This design was run with modified .lib files in place of the original ASAP7 PDK's. Gate delays, capacitances and power were changed (see the excerpt below), so these are not the results of the original ASAP7. The PDK's .lef, .gds and wire RC files are unchanged.

===== config.mk =====
export PLATFORM = asap7
export DESIGN_NAME = hazard_scoreboard_unit
export DESIGN_NICKNAME = d
export VERILOG_FILES = /design/src/rtl/core_pkg.sv /design/src/rtl/hazard_scoreboard.sv /design/src/rtl/hazard_scoreboard_unit.sv
export SDC_FILE = /design/constraint.sdc
export NUM_CORES = 1
export LEC_CHECK = 0
export ABC_AREA = 1
export BC_NLDM_LIB_FILES = /design/modified/asap7sc7p5t_AO_RVT_FF_nldm_211120.lib /design/modified/asap7sc7p5t_INVBUF_RVT_FF_nldm_220122.lib /design/modified/asap7sc7p5t_OA_RVT_FF_nldm_211120.lib /design/modified/asap7sc7p5t_SIMPLE_RVT_FF_nldm_211120.lib /design/modified/asap7sc7p5t_SEQ_RVT_FF_nldm_220123.lib
export BUFFER_PORTS_ARGS = -buffer_cell BUFx3_ASAP7_75t_R
export CORE_UTILIZATION = 55
export CORNER = BC
export DETAILED_ROUTE_END_ITERATION = 6
export GPL_TIMING_DRIVEN = 0
export PLACE_DENSITY = 0.81
export SLEW_MARGIN = 30
export SYNTH_ARGS = -nofsm -noshare
export SYNTH_HDL_FRONTEND = slang
export SYNTH_HIERARCHICAL = 1
export SYNTH_MINIMUM_KEEP_SIZE = 0
export SYNTH_SLANG_ARGS = --single-unit

===== constraint.sdc =====
# times in ps, capacitances in fF
create_clock -name clk -period 850 [get_ports clk]
set_input_delay 255 -clock clk [delete_from_list [all_inputs] [get_ports clk]]
set_output_delay 255 -clock clk [all_outputs]
set_load 2 [all_outputs]

===== src/rtl/core_pkg.sv =====
// core_pkg: forwarding select encodings, load-bit index and forward-priority helper shared by the hazard logic.
package core_pkg;
  localparam logic [1:0] FWD_RF  = 2'b00;
  localparam logic [1:0] FWD_WB  = 2'b01;
  localparam logic [1:0] FWD_MEM = 2'b10;
  localparam int RS_LOAD_BIT = 0;
  function automatic logic [1:0] fwd_sel(input logic hit_m, input logic hit_w);
    return hit_m ? FWD_MEM : hit_w ? FWD_WB : FWD_RF;
  endfunction
endpackage


===== src/rtl/hazard_scoreboard.sv =====
// hazard_scoreboard: per-register busy bits, in-flight op counter and sticky error for multi-cycle ops.
module hazard_scoreboard
  import core_pkg::*;
#(
  parameter int NREG    = 32,
  parameter int AW      = 5,
  parameter int MAX_OUT = 4
) (
  input  logic            clk,
  input  logic            rst_n,
  input  logic            i_issue,
  input  logic [AW-1:0]   i_issue_rd,
  input  logic            i_done,
  input  logic [AW-1:0]   i_done_rd,
  output logic [NREG-1:0] o_busy,
  output logic            o_full,
  output logic            o_error
);
  localparam logic [AW-1:0] MAX_C = AW'(MAX_OUT);
  logic [NREG-1:0] r_busy;
  logic [AW-1:0]   r_out;
  logic            r_err;
  logic            w_done_ok, w_empty, w_inc, w_dec;
  logic [NREG-1:0] w_set, w_clr;
  assign w_done_ok = i_done && r_busy[i_done_rd];
  assign w_empty   = r_out == '0;
  assign o_full    = r_out == MAX_C;
  // a simultaneous issue and valid done cancel out in the counter
  assign w_inc     = i_issue && !w_done_ok;
  assign w_dec     = w_done_ok && !i_issue;
  // set is applied after clear so a same-register issue keeps the bit busy
  assign w_set     = (i_issue && i_issue_rd != '0) ? NREG'(1) << i_issue_rd : '0;
  assign w_clr     = w_done_ok ? NREG'(1) << i_done_rd : '0;
  always_ff @(posedge clk or negedge rst_n) begin
    if (!rst_n) begin
      r_busy <= '0;
      r_out  <= '0;
      r_err  <= 1'b0;
    end else begin
      r_busy <= (r_busy & ~w_clr) | w_set;
      r_out  <= (w_inc && !o_full) ? r_out + 1'b1 : (w_dec && !w_empty) ? r_out - 1'b1 : r_out;
      r_err  <= r_err | (i_done && !r_busy[i_done_rd]) | (w_inc && o_full) | (w_dec && w_empty);
    end
  end
  assign o_busy  = r_busy;
  assign o_error = r_err;
endmodule


===== src/rtl/hazard_scoreboard_unit.sv =====
// hazard_scoreboard_unit: EX forwarding, load-use/scoreboard/capacity stalls, branch flush and stall-cycle counter.
module hazard_scoreboard_unit
  import core_pkg::*;
#(
  parameter int NREG    = 32,
  parameter int AW      = 5,
  parameter int MAX_OUT = 4,
  parameter int CNTW    = 16
) (
  input  logic            clk,
  input  logic            rst_n,
  input  logic [AW-1:0]   Rs1E,
  input  logic [AW-1:0]   Rs2E,
  input  logic [AW-1:0]   RdE,
  input  logic [AW-1:0]   RdM,
  input  logic [AW-1:0]   RdW,
  input  logic [AW-1:0]   A1,
  input  logic [AW-1:0]   A2,
  input  logic [AW-1:0]   RdD,
  input  logic [1:0]      ResultSrcE,
  input  logic            RegWriteM,
  input  logic            RegWriteW,
  input  logic [1:0]      PCSrcE,
  input  logic            McOpD,
  input  logic            McIssueE,
  input  logic            McDone,
  input  logic [AW-1:0]   McRd,
  output logic            StallF,
  output logic            StallD,
  output logic            FlushD,
  output logic            FlushE,
  output logic [1:0]      ForwardAE,
  output logic [1:0]      ForwardBE,
  output logic [CNTW-1:0] StallCount,
  output logic            ScbError
);
  logic [NREG-1:0] w_busy;
  logic            w_full, w_lw, w_raw, w_waw, w_cap, w_stall, w_unused;
  logic [CNTW-1:0] r_cnt;
  hazard_scoreboard #(.NREG(NREG), .AW(AW), .MAX_OUT(MAX_OUT)) u_scb (
    .clk        (clk),
    .rst_n      (rst_n),
    .i_issue    (McIssueE),
    .i_issue_rd (RdE),
    .i_done     (McDone),
    .i_done_rd  (McRd),
    .o_busy     (w_busy),
    .o_full     (w_full),
    .o_error    (ScbError)
  );
  // a busy register's latest value comes from the op-result path, never a bypass
  assign ForwardAE = fwd_sel(RegWriteM && RdM != '0 && RdM == Rs1E && !w_busy[Rs1E],
                             RegWriteW && RdW != '0 && RdW == Rs1E && !w_busy[Rs1E]);
  assign ForwardBE = fwd_sel(RegWriteM && RdM != '0 && RdM == Rs2E && !w_busy[Rs2E],
                             RegWriteW && RdW != '0 && RdW == Rs2E && !w_busy[Rs2E]);
  assign w_lw      = ResultSrcE[RS_LOAD_BIT] && ((A1 != '0 && A1 == RdE) || (A2 != '0 && A2 == RdE));
  assign w_raw     = (w_busy[A1] && A1 != '0) || (w_busy[A2] && A2 != '0);
  assign w_waw     = w_busy[RdD] && RdD != '0;
  assign w_cap     = McOpD && w_full;
  assign w_stall   = w_lw || w_raw || w_waw || w_cap;
  assign w_unused  = ResultSrcE[1];
  assign StallF    = w_stall;
  assign StallD    = w_stall;
  assign FlushE    = w_stall;
  assign FlushD    = PCSrcE != 2'b00;
  always_ff @(posedge clk or negedge rst_n) begin
    if (!rst_n) r_cnt <= '0;
    else        r_cnt <= (w_stall && !(&r_cnt)) ? r_cnt + 1'b1 : r_cnt;
  end
  assign StallCount = r_cnt;
endmodule


===== asap7_excerpts/config.mk =====
# From asap7/config.mk (excerpt)
# A value set with ?= is a default, which the design's own settings replace.
export DONT_USE_CELLS          = *x1p*_ASAP7* *xp*_ASAP7*
export DONT_USE_CELLS          += SDF* ICG*
export IO_PLACER_H             ?= M4
export IO_PLACER_V             ?= M5
export MIN_ROUTING_LAYER       ?= M2
export MIN_CLK_ROUTING_LAYER   ?= M4
export MAX_ROUTING_LAYER       ?= M7

===== asap7_excerpts/tech.lef =====
# From asap7/lef/asap7_tech_1x_201209.lef (excerpt)
LAYER M2
  TYPE ROUTING ;
  DIRECTION HORIZONTAL ;
  WIDTH 0.018 ;
  PITCH 0.045 0.036 ;
END M2
LAYER M3
  TYPE ROUTING ;
  DIRECTION VERTICAL ;
  PITCH 0.036 ;
  WIDTH 0.018 ;
END M3
LAYER M4
  TYPE ROUTING ;
  DIRECTION HORIZONTAL ;
  PITCH 0.048 ;
  WIDTH 0.024 ;
END M4
LAYER M5
  TYPE ROUTING ;
  DIRECTION VERTICAL ;
  PITCH 0.048 ;
  WIDTH 0.024 ;
END M5
LAYER M6
  TYPE ROUTING ;
  DIRECTION HORIZONTAL ;
  PITCH 0.064 ;
  WIDTH 0.032 ;
END M6
LAYER M7
  TYPE ROUTING ;
  DIRECTION VERTICAL ;
  PITCH 0.064 ;
  WIDTH 0.032 ;
  TYPE ROUTING ;
  DIRECTION VERTICAL ;
END M7
# From asap7/lef/asap7sc7p5t_28_R_1x_220121a.lef (excerpt)
SITE asap7sc7p5t
  CLASS CORE ;
  SIZE 0.054 BY 0.270 ;
END asap7sc7p5t

===== asap7_excerpts/setRC.tcl =====
# From asap7/setRC.tcl (excerpt)
# Resistance in kohm and capacitance in fF, per um of wire. Final timing uses extracted values instead.
set_layer_rc -layer M2 -resistance 4.62311E-02 -capacitance 1.84542E-01
set_layer_rc -layer M3 -resistance 3.63251E-02 -capacitance 1.53955E-01
set_layer_rc -layer M4 -resistance 2.03083E-02 -capacitance 1.89434E-01
set_layer_rc -layer M5 -resistance 1.93005E-02 -capacitance 1.71593E-01
set_layer_rc -layer M6 -resistance 1.18619E-02 -capacitance 1.76146E-01
set_layer_rc -layer M7 -resistance 1.25311E-02 -capacitance 1.47030E-01
set_wire_rc -signal -resistance 3.23151E-02 -capacitance 1.73323E-01
set_wire_rc -clock -resistance 5.13971E-02 -capacitance 1.44549E-01

===== asap7_excerpts/modified/cells.lib =====
/* Modified .lib (not the original ASAP7 values) */
/* Excerpt of the modified library that the flow read. It holds, for a selection of cell families,
   the type with the most total area after synthesis of the first run. Some cells of the worst setup
   path after layout of the first run are included. Some of that path's arcs have their delay table,
   with only the index points near the path's slews and loads. Further tables are examples, with
   their first few index points only. Units and nominal conditions, the same in each file, are given
   once. Everything else is left out. */
/* /design/modified/asap7sc7p5t_AO_RVT_FF_nldm_211120.lib (modified) */
library (asap7sc7p5t_AO_RVT_FF_nldm_211120) {
  delay_model : table_lookup;
  capacitive_load_unit (1,ff);
  leakage_power_unit : "1pW";
  time_unit : "1ps";
  voltage_unit : "1V";
  nom_voltage : 0.77;
  lu_table_template (delay_template_7x7_x1) {
    variable_1 : input_net_transition;
    variable_2 : total_output_net_capacitance;
  }
  cell (AO21x1_ASAP7_75t_R) {
    area : 0.08748;
    leakage_power () {
      value : 44.2882;
    }
    pin (Y) {
      direction : output;
      function : "(A1 * A2) + (B)";
      max_capacitance : 46.08;
      timing () {
        related_pin : "A1";
        timing_sense : positive_unate;
        timing_type : combinational;
        cell_rise (delay_template_7x7_x1) {
          index_1 ("5, 10, 20");
          index_2 ("0.72, 1.44");
          values ( \
            "16.1202, 19.094", \
            "17.268, 20.2467", \
            "19.1684, 22.2016" \
          );
        }
      }
    }
    pin (A1) {
      direction : input;
      capacitance : 0.613808;
    }
    pin (A2) {
      direction : input;
      capacitance : 0.627831;
    }
    pin (B) {
      direction : input;
      capacitance : 0.628118;
    }
  }
}
/* /design/modified/asap7sc7p5t_INVBUF_RVT_FF_nldm_220122.lib (modified) */
library (asap7sc7p5t_INVBUF_RVT_FF_nldm_211120) {
  lu_table_template (delay_template_7x7_x1) {
    variable_1 : input_net_transition;
    variable_2 : total_output_net_capacitance;
  }
  cell (BUFx2_ASAP7_75t_R) {
    area : 0.0729;
    leakage_power () {
      value : 66.9735;
    }
    pin (Y) {
      direction : output;
      function : "A";
      max_capacitance : 92.16;
      timing () {
        related_pin : "A";
        timing_sense : positive_unate;
        timing_type : combinational;
        cell_rise (delay_template_7x7_x1) {
          index_1 ("10, 20, 40");
          index_2 ("1.44, 2.88, 5.76");
          values ( \
            "17.825, 20.6856, 25.774", \
            "21.2135, 24.0562, 29.1318", \
            "25.8139, 28.7482, 33.8405" \
          );
        }
      }
    }
    pin (A) {
      direction : input;
      capacitance : 0.542419;
    }
  }
  cell (BUFx3_ASAP7_75t_R) {
    area : 0.08748;
    pin (Y) {
      direction : output;
      function : "A";
      max_capacitance : 92.16;
      timing () {
        related_pin : "A";
        timing_sense : positive_unate;
        timing_type : combinational;
        cell_rise (delay_template_7x7_x1) {
          index_1 ("5, 10");
          index_2 ("1.44, 2.88, 5.76");
          values ( \
            "14.3829, 16.4557, 20.0489", \
            "16.2785, 18.3242, 21.9039" \
          );
        }
        cell_fall (delay_template_7x7_x1) {
          index_1 ("5, 10, 20");
          index_2 ("2.88, 5.76, 11.52");
          values ( \
            "17.0943, 20.4626, 26.4118", \
            "19.097, 22.4569, 28.4084", \
            "22.9168, 26.283, 32.2504" \
          );
        }
      }
    }
    pin (A) {
      direction : input;
      capacitance : 0.651902;
    }
  }
  cell (INVx1_ASAP7_75t_R) {
    area : 0.04374;
    leakage_power () {
      value : 32.29;
    }
    pin (Y) {
      direction : output;
      function : "!A";
      max_capacitance : 46.08;
      timing () {
        related_pin : "A";
        timing_sense : negative_unate;
        timing_type : combinational;
        cell_fall (delay_template_7x7_x1) {
          index_1 ("5, 10, 20, 40");
          index_2 ("0.72, 1.44, 2.88, 5.76, 11.52");
          values ( \
            "3.47323, 4.7203, 7.19972, 12.1354, 21.9818", \
            "4.37372, 5.87317, 8.41358, 13.3012, 23.1292", \
            "5.50664, 7.51855, 10.6256, 15.7244, 25.4822", \
            "6.91975, 9.63236, 13.8338, 20.1649, 30.2711" \
          );
        }
      }
    }
    pin (A) {
      direction : input;
      capacitance : 0.587996;
    }
  }
}
/* /design/modified/asap7sc7p5t_OA_RVT_FF_nldm_211120.lib (modified) */
library (asap7sc7p5t_OA_RVT_FF_nldm_211120) {
  lu_table_template (delay_template_7x7_x1) {
    variable_1 : input_net_transition;
    variable_2 : total_output_net_capacitance;
  }
  cell (OAI21x1_ASAP7_75t_R) {
    area : 0.11664;
    leakage_power () {
      value : 71.4282;
    }
    pin (Y) {
      direction : output;
      function : "(!A1 * !A2) + (!B)";
      max_capacitance : 46.08;
      timing () {
        related_pin : "A1";
        timing_sense : negative_unate;
        timing_type : combinational;
        cell_rise (delay_template_7x7_x1) {
          index_1 ("5, 10");
          index_2 ("0.72, 1.44, 2.88");
          values ( \
            "6.328, 7.91823, 10.995", \
            "7.5775, 9.14278, 12.229" \
          );
        }
      }
    }
    pin (A1) {
      direction : input;
      capacitance : 1.37552;
    }
    pin (A2) {
      direction : input;
      capacitance : 1.1976;
    }
    pin (B) {
      direction : input;
      capacitance : 1.53057;
    }
  }
}
/* /design/modified/asap7sc7p5t_SIMPLE_RVT_FF_nldm_211120.lib (modified) */
library (asap7sc7p5t_SIMPLE_RVT_FF_nldm_250407) {
  lu_table_template (delay_template_7x7) {
    variable_1 : input_net_transition;
    variable_2 : total_output_net_capacitance;
  }
  power_lut_template (power_template_7x7) {
    variable_1 : input_transition_time;
    variable_2 : total_output_net_capacitance;
  }
  cell (AND5x1_ASAP7_75t_R) {
    area : 0.11664;
    cell_leakage_power : 44.9482;
    leakage_power () {
      value : 44.9482;
    }
    pin (Y) {
      direction : output;
      function : "(A * B * C * D * E)";
      max_capacitance : 368.64;
      timing () {
        related_pin : "A";
        timing_sense : positive_unate;
        timing_type : combinational;
        cell_rise (delay_template_7x7) {
          index_1 ("5, 10, 20");
          index_2 ("5.76, 11.52, 23.04");
          values ( \
            "44.8795, 63.3618, 98.7124", \
            "46.2154, 64.6846, 100.052", \
            "49.1393, 67.6265, 102.984" \
          );
        }
      }
    }
    pin (A) {
      direction : input;
      capacitance : 0.633675;
    }
    pin (B) {
      direction : input;
      capacitance : 0.583564;
    }
    pin (C) {
      direction : input;
      capacitance : 0.581981;
    }
    pin (D) {
      direction : input;
      capacitance : 0.58162;
    }
    pin (E) {
      direction : input;
      capacitance : 0.627654;
    }
  }
  cell (MAJx2_ASAP7_75t_R) {
    area : 0.13122;
    cell_leakage_power : 100.611;
    leakage_power () {
      value : 100.611;
    }
    pin (Y) {
      direction : output;
      function : "(A * B) + (A * C) + (B * C)";
      max_capacitance : 92.16;
      timing () {
        related_pin : "A";
        timing_sense : positive_unate;
        timing_type : combinational;
        cell_rise (delay_template_7x7) {
          index_1 ("5, 10, 20");
          index_2 ("1.44, 2.88");
          values ( \
            "12.8943, 14.8892", \
            "14.0149, 16.0068", \
            "16.2318, 18.2177" \
          );
        }
      }
    }
    pin (A) {
      direction : input;
      capacitance : 0.620484;
    }
    pin (B) {
      direction : input;
      capacitance : 1.17566;
    }
    pin (C) {
      direction : input;
      capacitance : 1.01244;
    }
  }
  cell (NAND2x1_ASAP7_75t_R) {
    area : 0.08748;
    cell_leakage_power : 54.0369;
    leakage_power () {
      value : 54.0369;
    }
    pin (Y) {
      direction : output;
      function : "(!A) + (!B)";
      max_capacitance : 46.08;
      timing () {
        related_pin : "B";
        timing_sense : negative_unate;
        timing_type : combinational;
        cell_fall (delay_template_7x7) {
          index_1 ("5, 10");
          index_2 ("0.72, 1.44, 2.88");
          values ( \
            "3.75892, 4.89113, 7.07942", \
            "4.5988, 5.95467, 8.18914" \
          );
        }
      }
      internal_power () {
        related_pin : "B";
        rise_power (power_template_7x7) {
          index_1 ("5, 10");
          index_2 ("0.72, 1.44");
          values ( \
            "0.183884, 0.201045", \
            "0.167713, 0.182602" \
          );
        }
      }
    }
    pin (A) {
      direction : input;
      capacitance : 0.841604;
    }
    pin (B) {
      direction : input;
      capacitance : 0.842829;
    }
  }
  cell (NAND3x2_ASAP7_75t_R) {
    area : 0.2916;
    pin (Y) {
      direction : output;
      function : "(!A) + (!B) + (!C)";
      max_capacitance : 92.16;
      timing () {
        related_pin : "A";
        timing_sense : negative_unate;
        timing_type : combinational;
        cell_rise (delay_template_7x7) {
          index_1 ("10, 20");
          index_2 ("11.52, 23.04, 46.08");
          values ( \
            "17.1798, 28.6763, 51.4395", \
            "19.6299, 31.1925, 54.0296" \
          );
        }
      }
    }
    pin (A) {
      direction : input;
      capacitance : 2.25506;
    }
    pin (B) {
      direction : input;
      capacitance : 2.20033;
    }
    pin (C) {
      direction : input;
      capacitance : 2.04149;
    }
  }
  cell (NOR2x1_ASAP7_75t_R) {
    area : 0.08748;
    cell_leakage_power : 48.1665;
    leakage_power () {
      value : 48.1665;
    }
    pin (Y) {
      direction : output;
      function : "(!A * !B)";
      max_capacitance : 46.08;
      timing () {
        related_pin : "A";
        timing_sense : negative_unate;
        timing_type : combinational;
        cell_rise (delay_template_7x7) {
          index_1 ("5, 10, 20");
          index_2 ("0.72, 1.44, 2.88");
          values ( \
            "6.6585, 8.51233, 12.1382", \
            "7.85451, 9.76751, 13.4115", \
            "9.39535, 11.6762, 15.7253" \
          );
        }
      }
    }
    pin (A) {
      direction : input;
      capacitance : 1.23107;
    }
    pin (B) {
      direction : input;
      capacitance : 1.24773;
    }
  }
  cell (OR5x1_ASAP7_75t_R) {
    area : 0.11664;
    cell_leakage_power : 61.7118;
    leakage_power () {
      value : 61.7118;
    }
    pin (Y) {
      direction : output;
      function : "(A) + (B) + (C) + (D) + (E)";
      max_capacitance : 46.08;
      timing () {
        related_pin : "A";
        timing_sense : positive_unate;
        timing_type : combinational;
        cell_rise (delay_template_7x7) {
          index_1 ("5, 10");
          index_2 ("0.72, 1.44");
          values ( \
            "8.98761, 10.5934", \
            "10.1265, 11.732" \
          );
        }
      }
      internal_power () {
        related_pin : "E";
        rise_power (power_template_7x7) {
          index_1 ("5, 10, 20");
          index_2 ("0.72, 1.44");
          values ( \
            "0.313128, 0.321901", \
            "0.314079, 0.322336", \
            "0.310669, 0.316774" \
          );
        }
      }
    }
    pin (A) {
      direction : input;
      capacitance : 0.499259;
    }
    pin (B) {
      direction : input;
      capacitance : 0.459781;
    }
    pin (C) {
      direction : input;
      capacitance : 0.458017;
    }
    pin (D) {
      direction : input;
      capacitance : 0.458374;
    }
    pin (E) {
      direction : input;
      capacitance : 0.494251;
    }
  }
  cell (TIEHIx1_ASAP7_75t_R) {
    area : 0.04374;
    cell_leakage_power : 0.441071;
    leakage_power () {
      value : 0.441071;
    }
    pin (H) {
      direction : output;
      function : "1";
    }
  }
  cell (XOR2x2_ASAP7_75t_R) {
    area : 0.16038;
    cell_leakage_power : 88.3232;
    leakage_power () {
      value : 88.3232;
    }
    pin (Y) {
      direction : output;
      function : "(A * !B) + (!A * B)";
      max_capacitance : 92.16;
      timing () {
        related_pin : "A";
        timing_sense : non_unate;
        timing_type : combinational;
        cell_rise (delay_template_7x7) {
          index_1 ("5, 10, 20");
          index_2 ("1.44, 2.88, 5.76");
          values ( \
            "18.7767, 20.8782, 24.4554", \
            "19.9694, 22.0742, 25.6508", \
            "22.0438, 24.1503, 27.7291" \
          );
        }
      }
    }
    pin (A) {
      direction : input;
      capacitance : 0.995826;
    }
    pin (B) {
      direction : input;
      capacitance : 1.08174;
    }
  }
}
/* /design/modified/asap7sc7p5t_SEQ_RVT_FF_nldm_220123.lib (modified) */
library (asap7sc7p5t_SEQ_RVT_FF_nldm_220123) {
  lu_table_template (delay_template_7x7) {
    variable_1 : input_net_transition;
    variable_2 : total_output_net_capacitance;
  }
  power_lut_template (passive_power_template_7x1) {
    variable_1 : input_transition_time;
  }
  cell (DFFASRHQNx1_ASAP7_75t_R) {
    area : 0.37908;
    leakage_power () {
      value : 144.91;
    }
    pin (QN) {
      direction : output;
      function : "IQN";
      max_capacitance : 46.08;
      timing () {
        related_pin : "CLK";
        timing_sense : non_unate;
        timing_type : rising_edge;
        cell_rise (delay_template_7x7) {
          index_1 ("5, 10");
          index_2 ("0.72, 1.44");
          values ( \
            "39.1605, 42.9043", \
            "40.7665, 44.5211" \
          );
        }
      }
    }
    pin (CLK) {
      direction : input;
      capacitance : 0.422648;
      internal_power () {
        when : "(!D * !RESETN * !SETN * !QN)";
        rise_power (passive_power_template_7x1) {
          index_1 ("5, 10, 20");
          values ( \
            "0.197355, 0.194499, 0.191733" \
          );
        }
      }
    }
    pin (D) {
      direction : input;
      capacitance : 0.52368;
    }
    pin (RESETN) {
      direction : input;
      capacitance : 0.674444;
    }
    pin (SETN) {
      direction : input;
      capacitance : 0.978146;
    }
    ff (IQN,IQNN) {
      clear : "!SETN";
      clocked_on : "CLK";
      next_state : "!D";
      preset : "!RESETN";
    }
  }
}

The following results are with the modified .lib, not the original.
Cells and area after synthesis of the first run, for the excerpt's cell types
{"cell": "NAND2x1", "n": 256, "area_um2": 22.395}
{"cell": "DFFASRHQNx1", "n": 54, "area_um2": 20.470}
{"cell": "OR5x1", "n": 69, "area_um2": 8.048}
{"cell": "INVx1", "n": 167, "area_um2": 7.305}
{"cell": "AO21x1", "n": 63, "area_um2": 5.511}
{"cell": "XOR2x2", "n": 28, "area_um2": 4.491}
{"cell": "OAI21x1", "n": 36, "area_um2": 4.199}
{"cell": "NOR2x1", "n": 34, "area_um2": 2.974}
{"cell": "BUFx2", "n": 39, "area_um2": 2.843}
{"cell": "NAND3x2", "n": 4, "area_um2": 1.166}
{"cell": "BUFx3", "n": 7, "area_um2": 0.612}
{"cell": "AND5x1", "n": 2, "area_um2": 0.233}
{"cell": "MAJx2", "n": 1, "area_um2": 0.131}
{"cell": "TIEHIx1", "n": 2, "area_um2": 0.087}
{"cell": "types not in the excerpt (18)", "n": 223, "area_um2": 32.149}
{"cell": "all cells", "n": 985, "area_um2": 112.616}

Worst setup path after layout of the first run, arc by arc
Loads are pin plus wire capacitance. Wire resistance can move a delay away from a plain table lookup.
{"block": "layout_path_start", "kind": "input to output", "input_arrival_ps": 255.0}
{"cell": "BUFx3", "arc": "A to Y", "edge_in_out": "fall to fall", "wire_delay_in_ps": 0.0, "input_transition_ps": 0.1, "output_load_fF": 3.40, "cell_delay_ps": 15.6, "t_out_ps": 270.6}
{"cell": "BUFx3", "arc": "A to Y", "edge_in_out": "fall to fall", "wire_delay_in_ps": 0.4, "input_transition_ps": 11.5, "output_load_fF": 8.57, "cell_delay_ps": 25.5, "t_out_ps": 296.5}
{"cell": "NAND2x1", "arc": "A to Y", "edge_in_out": "fall to rise", "wire_delay_in_ps": 0.9, "input_transition_ps": 23.0, "output_load_fF": 1.21, "cell_delay_ps": 10.8, "t_out_ps": 308.2}
{"cell": "NAND3x1", "arc": "B to Y", "edge_in_out": "rise to fall", "wire_delay_in_ps": 0.1, "input_transition_ps": 11.6, "output_load_fF": 0.90, "cell_delay_ps": 5.9, "t_out_ps": 314.2}
{"cell": "NAND2x1", "arc": "A to Y", "edge_in_out": "fall to rise", "wire_delay_in_ps": 0.1, "input_transition_ps": 7.5, "output_load_fF": 1.25, "cell_delay_ps": 7.4, "t_out_ps": 321.6}
{"cell": "NAND2x1", "arc": "B to Y", "edge_in_out": "rise to fall", "wire_delay_in_ps": 0.2, "input_transition_ps": 9.4, "output_load_fF": 0.91, "cell_delay_ps": 4.8, "t_out_ps": 326.7}
{"cell": "NAND2x1", "arc": "B to Y", "edge_in_out": "fall to rise", "wire_delay_in_ps": 0.1, "input_transition_ps": 5.8, "output_load_fF": 0.68, "cell_delay_ps": 4.7, "t_out_ps": 331.4}
{"cell": "INVx1", "arc": "A to Y", "edge_in_out": "rise to fall", "wire_delay_in_ps": 0.1, "input_transition_ps": 6.7, "output_load_fF": 0.99, "cell_delay_ps": 4.2, "t_out_ps": 335.7}
{"cell": "NAND2x1", "arc": "A to Y", "edge_in_out": "fall to rise", "wire_delay_in_ps": 0.1, "input_transition_ps": 5.2, "output_load_fF": 0.99, "cell_delay_ps": 6.3, "t_out_ps": 342.2}
{"cell": "NAND2x1", "arc": "B to Y", "edge_in_out": "rise to fall", "wire_delay_in_ps": 0.1, "input_transition_ps": 8.0, "output_load_fF": 1.25, "cell_delay_ps": 5.1, "t_out_ps": 347.4}
{"cell": "NAND3x1", "arc": "C to Y", "edge_in_out": "fall to rise", "wire_delay_in_ps": 0.2, "input_transition_ps": 6.7, "output_load_fF": 0.69, "cell_delay_ps": 8.4, "t_out_ps": 355.9}
{"cell": "INVx1", "arc": "A to Y", "edge_in_out": "rise to fall", "wire_delay_in_ps": 0.1, "input_transition_ps": 10.4, "output_load_fF": 2.90, "cell_delay_ps": 8.3, "t_out_ps": 364.3}
{"cell": "NAND3x2", "arc": "A to Y", "edge_in_out": "fall to rise", "wire_delay_in_ps": 0.4, "input_transition_ps": 12.7, "output_load_fF": 13.38, "cell_delay_ps": 16.2, "t_out_ps": 380.9}
{"cell": "BUFx6f", "arc": "A to Y", "edge_in_out": "rise to rise", "wire_delay_in_ps": 5.0, "input_transition_ps": 42.9, "output_load_fF": 13.36, "cell_delay_ps": 30.0, "t_out_ps": 415.9}
{"cell": "BUFx2", "arc": "A to Y", "edge_in_out": "rise to rise", "wire_delay_in_ps": 0.5, "input_transition_ps": 22.9, "output_load_fF": 0.68, "cell_delay_ps": 20.4, "t_out_ps": 436.7}
{"cell": "BUFx3", "arc": "A to Y", "edge_in_out": "rise to rise", "wire_delay_in_ps": 0.0, "input_transition_ps": 7.3, "output_load_fF": 2.17, "cell_delay_ps": 16.2, "t_out_ps": 452.9}
{"block": "layout_path_end", "t_arrival_ps": 453.2, "required_time_ps": 595.0, "setup_slack_ps": 141.8}

The following results are with the modified .lib, not the original.
==> impl_metrics.env, run 1 <==
export IMPL_wirelength_mm=2.46
export IMPL_wl_m4_um=305
export IMPL_via_count=8503
export IMPL_synth_area_leaders="NAND2x1 (20%), DFFASRHQNx1 (18%), NAND3x1 (16%), OR5x1 (7.1%), INVx1 (6.5%)"
export IMPL_status="finished clean"
export IMPL_cts_buffers=5
export IMPL_placed_cells=1206
export IMPL_cp_required_ps=595
export IMPL_die_area_um2=266
export IMPL_synth_warnings=33
export IMPL_fp_coreArea_um2=200
export IMPL_tightestPinTransition_ps=141
export IMPL_grt_first_pass_wirelength_mm=3.83
export IMPL_n_fill_cell=1093
export IMPL_yosys_cell_count_top_type="NAND2x1"
export IMPL_drt_wirelength_per_cell_um=2.02
export IMPL_worstPathArrival_ps=453
export IMPL_pwr_share_seq=0.199
export IMPL_finalCritPeriodShare=0.833
export IMPL_gp_congestion=0.592
export IMPL_synth_common_cells="NAND2x1 (256), INVx1 (167), NAND3x1 (109), OR5x1 (69), AO21x1 (63)"
export IMPL_clock_skew_ps=5.20
export IMPL_hold_ws_ps=38.3
export IMPL_synthesis_area_um2=113
export IMPL_power_density_nw_per_um2=3480
export IMPL_final_cells=1214
export IMPL_path_class="input port to output port"
export IMPL_hpwl_mm=1.89
export IMPL_ys_flop_type="DFFASRHQNx1"
export IMPL_postRouteAntennaNets=0
export IMPL_maxCapViolations=0
export IMPL_switching_share=0.544
export IMPL_num_rows=52
export IMPL_cts_resized=0
export IMPL_startpoint_type="input port"
export IMPL_r2r_start="u_scb/o_busy[22]$_DFF_PN0_"
export IMPL_tns_ps=0
export IMPL_drc=0
export IMPL_irDropWorstVdd_mv=1.15
export IMPL_fin_nets=1165
export IMPL_clock_root_buffer="BUFx4"
export IMPL_comb_power_share=0.701
export IMPL_ys_seq_area_frac=0.182
export IMPL_drt_iter0_drc=249
export IMPL_seqCellArea_um2=20.5
export IMPL_p_sw_mw=0.236
export IMPL_numPortBuffers=65
export IMPL_worstSetupEndpointType="output port"
export IMPL_synth_top_cell_by_area="NAND2x1"
export IMPL_wirelength_m2_um=832
export IMPL_hp_class="register to register"
export IMPL_vias_per_cell=7.00
export IMPL_pwr_share_clk=0.100
export IMPL_slew_violations=0
export IMPL_tritoncts="built"
export IMPL_clk_pin_slew_ps=26
export IMPL_grt_pass1_vias=7678
export IMPL_fmax_mhz=1410
export IMPL_synth_seq_cells=54
export IMPL_crit_path_max_fanout=12
export IMPL_num_antenna_cells=0
export IMPL_synth_cells=985
export IMPL_cts_hold_buffers=0
export IMPL_multi_input_area_um2=77.6
export IMPL_fin_area_um2=124
export IMPL_grt_max_degree=55
export IMPL_clk_latency_ps=58
export IMPL_synthArstFlopShare=1.00
export IMPL_syn2layout_area_growth_pct=10.4
export IMPL_place_area_um2=124
export IMPL_synth_top_area_frac=0.199
export IMPL_grt_overflow=0
export IMPL_clockBufferDepth=2
export IMPL_rrSetupSlack_ps=605
export IMPL_final_layout_size_suffix_gt1_frac=0.235
export IMPL_finalHoldViolCount=0
export IMPL_p_leak_nw=58.3
export IMPL_rsz0062_at_grt="no"
export IMPL_p_int_mw=0.197
export IMPL_htree_levels=2
export IMPL_first_pass_iters=4
export IMPL_route_m3_wl_mm=1.24
export IMPL_final_min_clock_period_ps=708
export IMPL_cts_num_sinks=54
export IMPL_die_h_um=16.3
export IMPL_grt_total_usage=0.112
export IMPL_whs_path_depth=1
export IMPL_cp_startpoint="RdD[0]"
export IMPL_totalPowerFinal_mw=0.433
export IMPL_cp_endpoint="StallF"
export IMPL_cts_setup_buffers=0
export IMPL_syn_area_per_cell_um2=0.114
export IMPL_ys_types=32
export IMPL_io_pins=81
export IMPL_finalSetupViolCount=0
export IMPL_rr_worst_depth=18
export IMPL_initial_utilization=0.563
export IMPL_maxSlewHeadroom=0.559
export IMPL_r2r_end="StallCount[3]$_DFFE_PN0P_"
export IMPL_die_w_um=16.3
critical path, cell delays in order:
cell and delay [ps]:
BUFx3 16, BUFx3 25, NAND2x1 11, NAND3x1 6
NAND2x1 7, NAND2x1 5, NAND2x1 5, INVx1 4
NAND2x1 6, NAND2x1 5, NAND3x1 8, INVx1 8
NAND3x2 16, BUFx6f 30, BUFx2 20, BUFx3 16
kinds of logic after synthesis:
| group | after synthesis | synth area share |
|---|---|---|
| adders and majority gates | 1 | 0.00117 |
| DFF | 54 | 0.182 |
| and+or+nand+nor | 523 | 0.517 |
| AOI/OAI and AO/OA | 116 | 0.102 |
| buffers and inverters | 241 | 0.129 |
| xor gates and xnor gates | 48 | 0.0686 |
| other | 2 | 0.000777 |
flip-flops by register name, summed over array words and instances, names as in the netlist:
name	count
u_scb/o_busy	32
StallCount	16
u_scb/r_out	5
u_scb/o_error	1
cell usage in the layout, fill, tap and decap left out:
cell,Yosys,layout
NAND3x2,4,4
BUFx12f,5,5
OA21x2,16,16
NAND3x1,109,109
OA22x2,1,1
AO21x1,63,63
TIEHIx1,2,54
INVx2,8,8
AND3x1,1,1
INVx3,1,2
BUFx3,7,72
INVx1,167,167
MAJx2,1,1
INVx5,1,1
DFFASRHQNx1,54,54
OR3x1,2,2
BUFx6f,9,9
NAND2x1,256,256
BUFx4,0,5
INVx4,1,3
NAND2x2,26,26
OR2x2,18,18
AND5x1,2,2
BUFx4f,2,2
OAI21x1,36,36
NOR2x1,34,34
OR5x1,69,69
XOR2x1,2,2
BUFx2,39,39
XNOR2x2,18,18
INVx8,1,1
XOR2x2,28,28
NOR2x2,2,2
stage by stage:
step,utilization,setup WS [ps]
6_report,0.621,142
5_1_grt,0.621,133
4_1_cts,0.621,141
3_5_place_dp,0.618,142
3_3_place_gp,0.618,143
2_1_floorplan,-,186
cell type report:
type	count	share of cell area
Buffer	62	0.0508
Clock buffer	5	0.00410
Clock inverter	3	0.00199
Inverter	179	0.0658
Multi-Input combinational cell	688	0.624
Sequential cell	54	0.165
Tap cell	104	0.0244
Tie cell	54	0.0190
Timing Repair Buffer	65	0.0457
layer usage:
layer / part of all wire / up-vias / GRT usage
M1: - / 3346 / -
M2: 0.34 / 4519 / 0.257
M3: 0.50 / 563 / 0.238
M4: 0.12 / 73 / 0.0237
M5: 0.030 / 2 / 0.0208
M6: 0.0012 / 0 / 0
M7: 0 / - / 0
power groups by stage:
stage / Clock [mW] / Combinational (mW) / Sequential, mW
3_5_place_dp: 0 / 0.302 / 0.0878
3_3_place_gp: 0 / 0.299 / 0.0870
4_1_cts: 0.0438 / 0.303 / 0.0862
6_report: 0.0431 / 0.304 / 0.0861
2_1_floorplan: 0 / 0.251 / 0.0857
5_1_grt: 0.0463 / 0.316 / 0.0874
how the worst min path moves through the flow:
stage                                             to  slack (ps)                        from
after CTS                 StallCount[15]$_DFFE_PN0P_          38  StallCount[15]$_DFFE_PN0P_
final                     StallCount[15]$_DFFE_PN0P_          38  StallCount[15]$_DFFE_PN0P_
after detailed placement  StallCount[15]$_DFFE_PN0P_          38  StallCount[15]$_DFFE_PN0P_
after global routing      StallCount[15]$_DFFE_PN0P_          40  StallCount[15]$_DFFE_PN0P_
after floorplan           StallCount[15]$_DFFE_PN0P_          36  StallCount[15]$_DFFE_PN0P_
after global placement    StallCount[15]$_DFFE_PN0P_          37  StallCount[15]$_DFFE_PN0P_
No activity file was read; power rests on OpenSTA's default activity.
==> run 2, diff against run 1 <==
Settings changed: ABC_AREA 1 to 0, PLACE_DENSITY 0.81 to 0.83.
Clock period 850 ps to 675 ps, I/O delays scaled along.
The following results are with the modified .lib, not the original.
==> run 2 against run 1 <==
Clock power rose by 39%. Sequential power increased by 57%. Total power grew 20%. Sequential share of layout area up 4.6 points. Largest power group unchanged.
==> impl_metrics.env, run 2 <==
export IMPL_tightestPinTransition_ps=142
export IMPL_wirelength_m2_um=683
export IMPL_synth_top_cell_by_area="DFFASRHQNx1"
export IMPL_slew_violations=0
export IMPL_cts_num_sinks=54
export IMPL_die_area_um2=209
export IMPL_worstPathArrival_ps=431
export IMPL_rsz0062_at_grt="no"
export IMPL_gp_congestion=0.585
export IMPL_hp_class="register to register"
export IMPL_via_count=7527
export IMPL_p_int_mw=0.276
export IMPL_status="finished clean"
export IMPL_pwr_share_seq=0.260
export IMPL_tritoncts="built"
export IMPL_synth_top_area_frac=0.240
export IMPL_grt_total_usage=0.124
export IMPL_final_cell_mix="NAND2x1 (109), INVx1 (103), OA211x2 (89), BUFx3 (75), AO21x1 (60)"
export IMPL_synth_seq_cells=54
export IMPL_finalCritPeriodShare=0.939
export IMPL_totalPowerFinal_mw=0.518
export IMPL_startpoint_type="input port"
export IMPL_synth_area_leaders="DFFASRHQNx1 (24%), OA211x2 (12%), NAND2x1 (11%), AO21x1 (6.2%), XNOR2x2 (5.8%)"
export IMPL_cp_required_ps=473
export IMPL_ys_types=46
export IMPL_synth_cells=734
export IMPL_ys_flop_type="DFFASRHQNx1"
export IMPL_synth_common_cells="NAND2x1 (109), INVx1 (103), OA211x2 (89), AO21x1 (60)"
export IMPL_grt_max_degree=55
export IMPL_synth_warnings=33
export IMPL_num_rows=45
export IMPL_power_density_nw_per_um2=5330
export IMPL_finalHoldViolCount=0
export IMPL_n_fill_cell=834
export IMPL_cts_setup_buffers=0
export IMPL_tns_ps=0
export IMPL_die_h_um=14.4
export IMPL_finalSetupViolCount=0
export IMPL_path_class="input port to output port"
export IMPL_ys_seq_area_frac=0.240
export IMPL_cts_resized=0
export IMPL_yosys_cell_count_top_type="NAND2x1"
export IMPL_initial_utilization=0.565
export IMPL_syn_area_per_cell_um2=0.116
export IMPL_comb_power_share=0.624
export IMPL_grt_first_pass_wirelength_mm=3.36
export IMPL_clk_latency_ps=55
export IMPL_fin_nets=917
export IMPL_p_sw_mw=0.242
export IMPL_wl_m4_um=312
export IMPL_synthArstFlopShare=1.00
export IMPL_final_layout_size_suffix_gt1_frac=0.356
export IMPL_p_leak_nw=46.2
export IMPL_numPortBuffers=68
export IMPL_fp_coreArea_um2=151
export IMPL_crit_path_max_fanout=8
export IMPL_vias_per_cell=7.91
export IMPL_cts_hold_buffers=0
export IMPL_num_antenna_cells=0
export IMPL_clk_pin_slew_ps=23
export IMPL_postRouteAntennaNets=0
export IMPL_grt_overflow=0
export IMPL_route_m3_wl_mm=1.07
export IMPL_htree_levels=2
export IMPL_synthesis_area_um2=85.2
export IMPL_cts_buffers=5
export IMPL_drt_iter0_drc=374
export IMPL_drc=0
export IMPL_final_min_clock_period_ps=634
export IMPL_hpwl_mm=1.70
export IMPL_worstSetupEndpointType="output port"
export IMPL_pwr_share_clk=0.116
export IMPL_die_w_um=14.4
export IMPL_grt_pass1_vias=6843
export IMPL_clock_skew_ps=3.84
export IMPL_fmax_mhz=1580
export IMPL_switching_share=0.467
export IMPL_maxSlewHeadroom=0.557
export IMPL_syn2layout_area_growth_pct=13.9
export IMPL_clock_root_buffer="BUFx4"
export IMPL_first_pass_iters=4
export IMPL_irDropWorstVdd_mv=1.42
export IMPL_wirelength_mm=2.16
export IMPL_hold_ws_ps=40.5
export IMPL_layout_commonest_cell="NAND2x1"
export IMPL_maxCapViolations=0
export IMPL_io_pins=81
export IMPL_clockBufferDepth=2
export IMPL_drt_wirelength_per_cell_um=2.26
export IMPL_largest_reg_flops=32
run 2: power groups by stage:
| stage | logic (mW) | clock network [mW] | registers, mW |
|---|---|---|---|
| after floorplan | 0.257 | 0 | 0.130 |
| after global placement | 0.314 | 0 | 0.135 |
| after detailed placement | 0.319 | 0 | 0.137 |
| after CTS | 0.320 | 0.0602 | 0.134 |
| after global routing | 0.334 | 0.0640 | 0.137 |
| final | 0.323 | 0.0599 | 0.135 |
run 2: critical path: stages:
cell	delay (ps)
BUFx3	19
INVx1	17
AND5x2	33
NOR2x1	9
AO32x1	31
OR4x1	20
AO211x2	33
NOR2x2	16
INVx1	9
BUFx2	18
BUFx3	17
run 2: logic make-up (layout without fill, tap and decap cells):
kind of cell,Yosys count,count (layout),synth area share
AO/OA/AOI/OAI,216,216,0.286
XOR/XNOR,41,41,0.0782
buffers and inverters,151,227,0.105
flip-flops,54,54,0.240
other,2,54,0.00103
AND/OR/NAND/NOR,270,270,0.290
run 2: per-stage QoR:
stage	instances	setup WS [ps]	area, um^2	util
floorplan	786	76.3	87.5	-
global placement	944	46.5	96.1	0.637
detailed placement	944	45.8	96.1	0.637
CTS	952	43.7	97.1	0.643
global route	952	34.8	97.1	0.643
finish	952	41.1	97.1	0.643
run 2: worst paths after layout:
path                       slack [ps]                       start  cells after the start                    endpoint
max reg2reg                       366  u_scb/r_out[0]$_DFFE_PN0P_                      9  StallCount[12]$_DFFE_PN0P_
min                                41  StallCount[15]$_DFFE_PN0P_                      1  StallCount[15]$_DFFE_PN0P_
min reg2reg                        41  StallCount[15]$_DFFE_PN0P_                      1  StallCount[15]$_DFFE_PN0P_
min in group asynchronous         162                       rst_n                      1  u_scb/o_busy[20]$_DFF_PN0_
max                                41                       A1[0]                     11                      StallD
max in group asynchronous         476                       rst_n                      1  StallCount[12]$_DFFE_PN0P_
run 2: routing by layer:
metal	share of wire	global-route usage
M2	0.32	0.278
M6	0	0
M5	0.041	0.0352
M4	0.14	0.0277
M3	0.50	0.260
M7	0	0
run 2: cell type report:
cell class              instances  area, um^2  area share
plain buffers                  45        4.24      0.0437
clock buffers                   8       0.991      0.0102
inverters                     106        4.68      0.0482
multi-input cells             527        55.7       0.574
flip-flops and latches         54        20.5       0.211
well taps                      90        2.62      0.0270
tie cells                      54        2.36      0.0243
repair buffers                 68        5.95      0.0613
==> run 3, diff against run 2 <==
Settings changed: CORE_UTILIZATION 55 to 54, CTS_CLUSTER_SIZE set to 16, PLACE_DENSITY 0.83 to 0.85, SYNTH_HIERARCHICAL 1 to not set, SYNTH_MINIMUM_KEEP_SIZE 0 to not set.
Clock period 675 ps to 530 ps, I/O delays scaled along.
The following results are with the modified .lib, not the original.
==> run 3 against run 2 <==
Routed wire length decreased by 6.4%. Sequential power increased by 22%. Global-route usage decreased by 0.30 points. Highest routed layer is now M6. Register-to-register slack got worse by 160 ps. Worst setup slack got worse by 37 ps. Synthesized area decreased by 5.2%. Synthesized cell count decreased by 5.7%. Clock power increased by 15%. Hold slack improved by 3.8 ps. Utilization decreased by 2.1 points. Cell area decreased by 4.9%. Clock-buffer cell count decreased by 3.
==> impl_metrics.env, run 3 <==
export IMPL_final_layout_size_suffix_gt1_frac=0.361
export IMPL_final_min_clock_period_ps=526
export IMPL_finalHoldViolCount=0
export IMPL_startpoint_type="input port"
export IMPL_ys_seq_area_frac=0.253
export IMPL_hp_class="register to register"
export IMPL_largest_reg_flops=32
export IMPL_ys_types=34
export IMPL_wirelength_m2_um=658
export IMPL_drt_iter0_drc=284
export IMPL_io_pins=81
export IMPL_clock_skew_ps=4.59
export IMPL_place_area_um2=91.8
export IMPL_clk_latency_ps=56
export IMPL_synth_common_cells="NAND2x1 (101), OA211x2 (83), INVx1 (80), DFFASRHQNx1 (54), OR3x1 (53)"
export IMPL_fin_area_um2=92.3
export IMPL_via_count=7180
export IMPL_worstSetupEndpointType="output port"
export IMPL_route_m3_wl_um=996
export IMPL_path_class="input port to output port"
export IMPL_synth_top_cell_by_area="DFFASRHQNx1"
export IMPL_grt_pass1_vias=6284
export IMPL_syn_area_per_cell_um2=0.117
export IMPL_postRouteAntennaNets=0
export IMPL_rr_worst_depth=9
export IMPL_clock_root_buffer="BUFx4"
export IMPL_tritoncts="built"
export IMPL_power_density_nw_per_um2=6750
export IMPL_synthArstFlopShare=1.00
export IMPL_die_area_um2=203
export IMPL_tightestPinTransition_ps=140
export IMPL_seqCellArea_um2=20.5
export IMPL_cp_depth=11
export IMPL_fin_ws_ps=3.76
export IMPL_slew_violations=0
export IMPL_drt_wirelength_per_cell_um=2.22
export IMPL_final_cell_mix="NAND2x1 (101), OA211x2 (83), INVx1 (80), BUFx3 (75)"
export IMPL_synth_area_leaders="DFFASRHQNx1 (25%), OA211x2 (12%), NAND2x1 (11%), XNOR2x2 (8.9%), OR3x1 (5.7%)"
export IMPL_grt_total_usage=0.121
export IMPL_cts_buffers=5
export IMPL_numPortBuffers=65
export IMPL_synth_cells=692
export IMPL_num_antenna_cells=0
export IMPL_synthesis_area_um2=80.8
export IMPL_crit_family="buffers and inverters"
export IMPL_num_rows=45
export IMPL_rsz0062_at_grt="no"
export IMPL_clockBufferDepth=2
export IMPL_yosys_cell_count_top_type="NAND2x1"
export IMPL_critPathMaxStageDelay_ps=30
export IMPL_slowest_stage="BUFx3"
export IMPL_critPathBufInv=4
export IMPL_grt_overflow=0
export IMPL_finalCritPeriodShare=0.993
export IMPL_hold_ws_ps=44.4
export IMPL_die_h_um=14.2
export IMPL_synth_warnings=1
export IMPL_whs_path_depth=1
export IMPL_worstPathArrival_ps=367
export IMPL_synth_seq_cells=54
export IMPL_pre_cts_ws_ps=-43.6
export IMPL_irDropWorstVdd_mv=2.12
export IMPL_ys_flop_type="DFFASRHQNx1"
export IMPL_vias_per_cell=7.91
export IMPL_hpwl_mm=1.55
export IMPL_n_fill_cell=780
export IMPL_syn2layout_area_growth_pct=14.2
export IMPL_die_w_um=14.2
export IMPL_cts_num_sinks=54
export IMPL_maxCapViolations=0
export IMPL_maxSlewHeadroom=0.562
export IMPL_wl_m4_um=276
export IMPL_synth_top_area_frac=0.253
export IMPL_drc=0
export IMPL_cts_hold_buffers=0
export IMPL_layout_commonest_cell="NAND2x1"
export IMPL_finalSetupViolCount=0
export IMPL_fin_util=0.623
export IMPL_clk_pin_slew_ps=25
export IMPL_fmax_mhz=1900
export IMPL_status="finished clean"
export IMPL_fin_nets=873
export IMPL_grt_first_pass_wirelength_mm=3.10
export IMPL_wirelength_mm=2.02
export IMPL_crit_path_cell_trace="BUFx2 > BUFx3 > NAND2x1 > OA211x2 > OR3x1 > AND3x1 > OA21x2 > OR3x1 > OR4x2 > BUFx2 > BUFx3"
export IMPL_gp_congestion=0.633
export IMPL_totalPowerFinal_mw=0.623
export IMPL_multi_input_area_um2=52.4
export IMPL_crit_path_max_fanout=10
export IMPL_p_leak_nw=42.4
export IMPL_grt_max_degree=55
export IMPL_first_pass_iters=4
export IMPL_top_layer="M6"
export IMPL_initial_utilization=0.545
export IMPL_fp_coreArea_um2=148
export IMPL_htree_levels=2
export IMPL_cp_required_ps=371
==> run 3: cell count changes after synthesis, moves of 4 or more <==
cell	previous run	this run
AND3x1	18	42
INVx1	103	80
BUFx2	29	50
AO21x1	60	41
XNOR2x2	31	45
AND2x2	20	7
NAND2x1	109	101
OAI21x1	27	34
OA211x2	89	83
OR2x2	12	6
XNOR2x1	6	0
BUFx6f	6	1
XOR2x2	4	0
==> run 3: layout make-up <==
cell class                 instances  share of cell area
multi-input combinational        499               0.568
sequential                        54               0.222
timing repair buffer              70              0.0662
buffer                            52              0.0433
inverter                          81              0.0385
tap                               90              0.0284
tie                               54              0.0256
clock buffer                       5             0.00553
clock inverter                     3             0.00316
==> run 3: worst reg2reg max path: stages, from the launching register on <==
cell and delay, ps:
DFFASRHQNx1 67, INVx1 13, AO21x1 23, AO221x1 28
AO32x1 33, AOI22x1 52, NOR2x1 30, AND3x1 31
AO21x1 29, OAI21x1 6
==> run 3: final timing paths <==
check	end	slack, ps	start
hold / removal	u_scb.o_busy[0]$_DFF_PN0_	44	u_scb.o_busy[0]$_DFF_PN0_
hold reg to reg	u_scb.o_busy[0]$_DFF_PN0_	44	u_scb.o_busy[0]$_DFF_PN0_
setup / recovery	StallF	4	A2[1]
min in group asynchronous	u_scb.r_out[0]$_DFFE_PN0P_	117	rst_n
max in group asynchronous	u_scb.o_busy[2]$_DFF_PN0_	377	rst_n
setup reg to reg	u_scb.o_busy[24]$_DFF_PN0_	205	u_scb.o_busy[19]$_DFF_PN0_
==> run 3: logic make-up (layout without fill, tap and decap cells) <==
logic type / count (synthesis) / in the layout / share of synthesized area
buffers and inverters: 138 / 211 / 0.0981
other: 1 / 54 / 0.000541
DFF: 54 / 54 / 0.253
AOI/OAI and AO/OA: 191 / 191 / 0.262
and+or+nand+nor: 263 / 263 / 0.297
xor gates and xnor gates: 45 / 45 / 0.0893
==> run 3: report_power, final <==
group | switching, mW | internal [mW]
clock network | 0.0480 | 0.0211
logic | 0.204 | 0.186
registers | 0.0441 | 0.121
==> run 3: repair_timing <==
| item | 4_1_cts | 5_1_grt |
|---|---|---|
| setup endpoints to repair | 3 | 2 |
| pin swaps | 2 | 1 |
| setup buffers | 4 | 0 |
| gates cloned | 1 | 0 |
| gates resized for setup | 3 | 0 |
==> run 3: layer usage <==
metal,track usage,vias up
M7,0,-
M6,0,0
M1,-,2606
M3,0.253,679
M4,0.0323,106
M2,0.268,3787
M5,0.0335,2
==> run 3: through the flow <==
step | TNS, ps | instances
floorplan | 0 | 745
global placement | -113 | 900
detailed placement | -115 | 900
CTS | 0 | 910
global route | 0 | 908
finish | 0 | 908
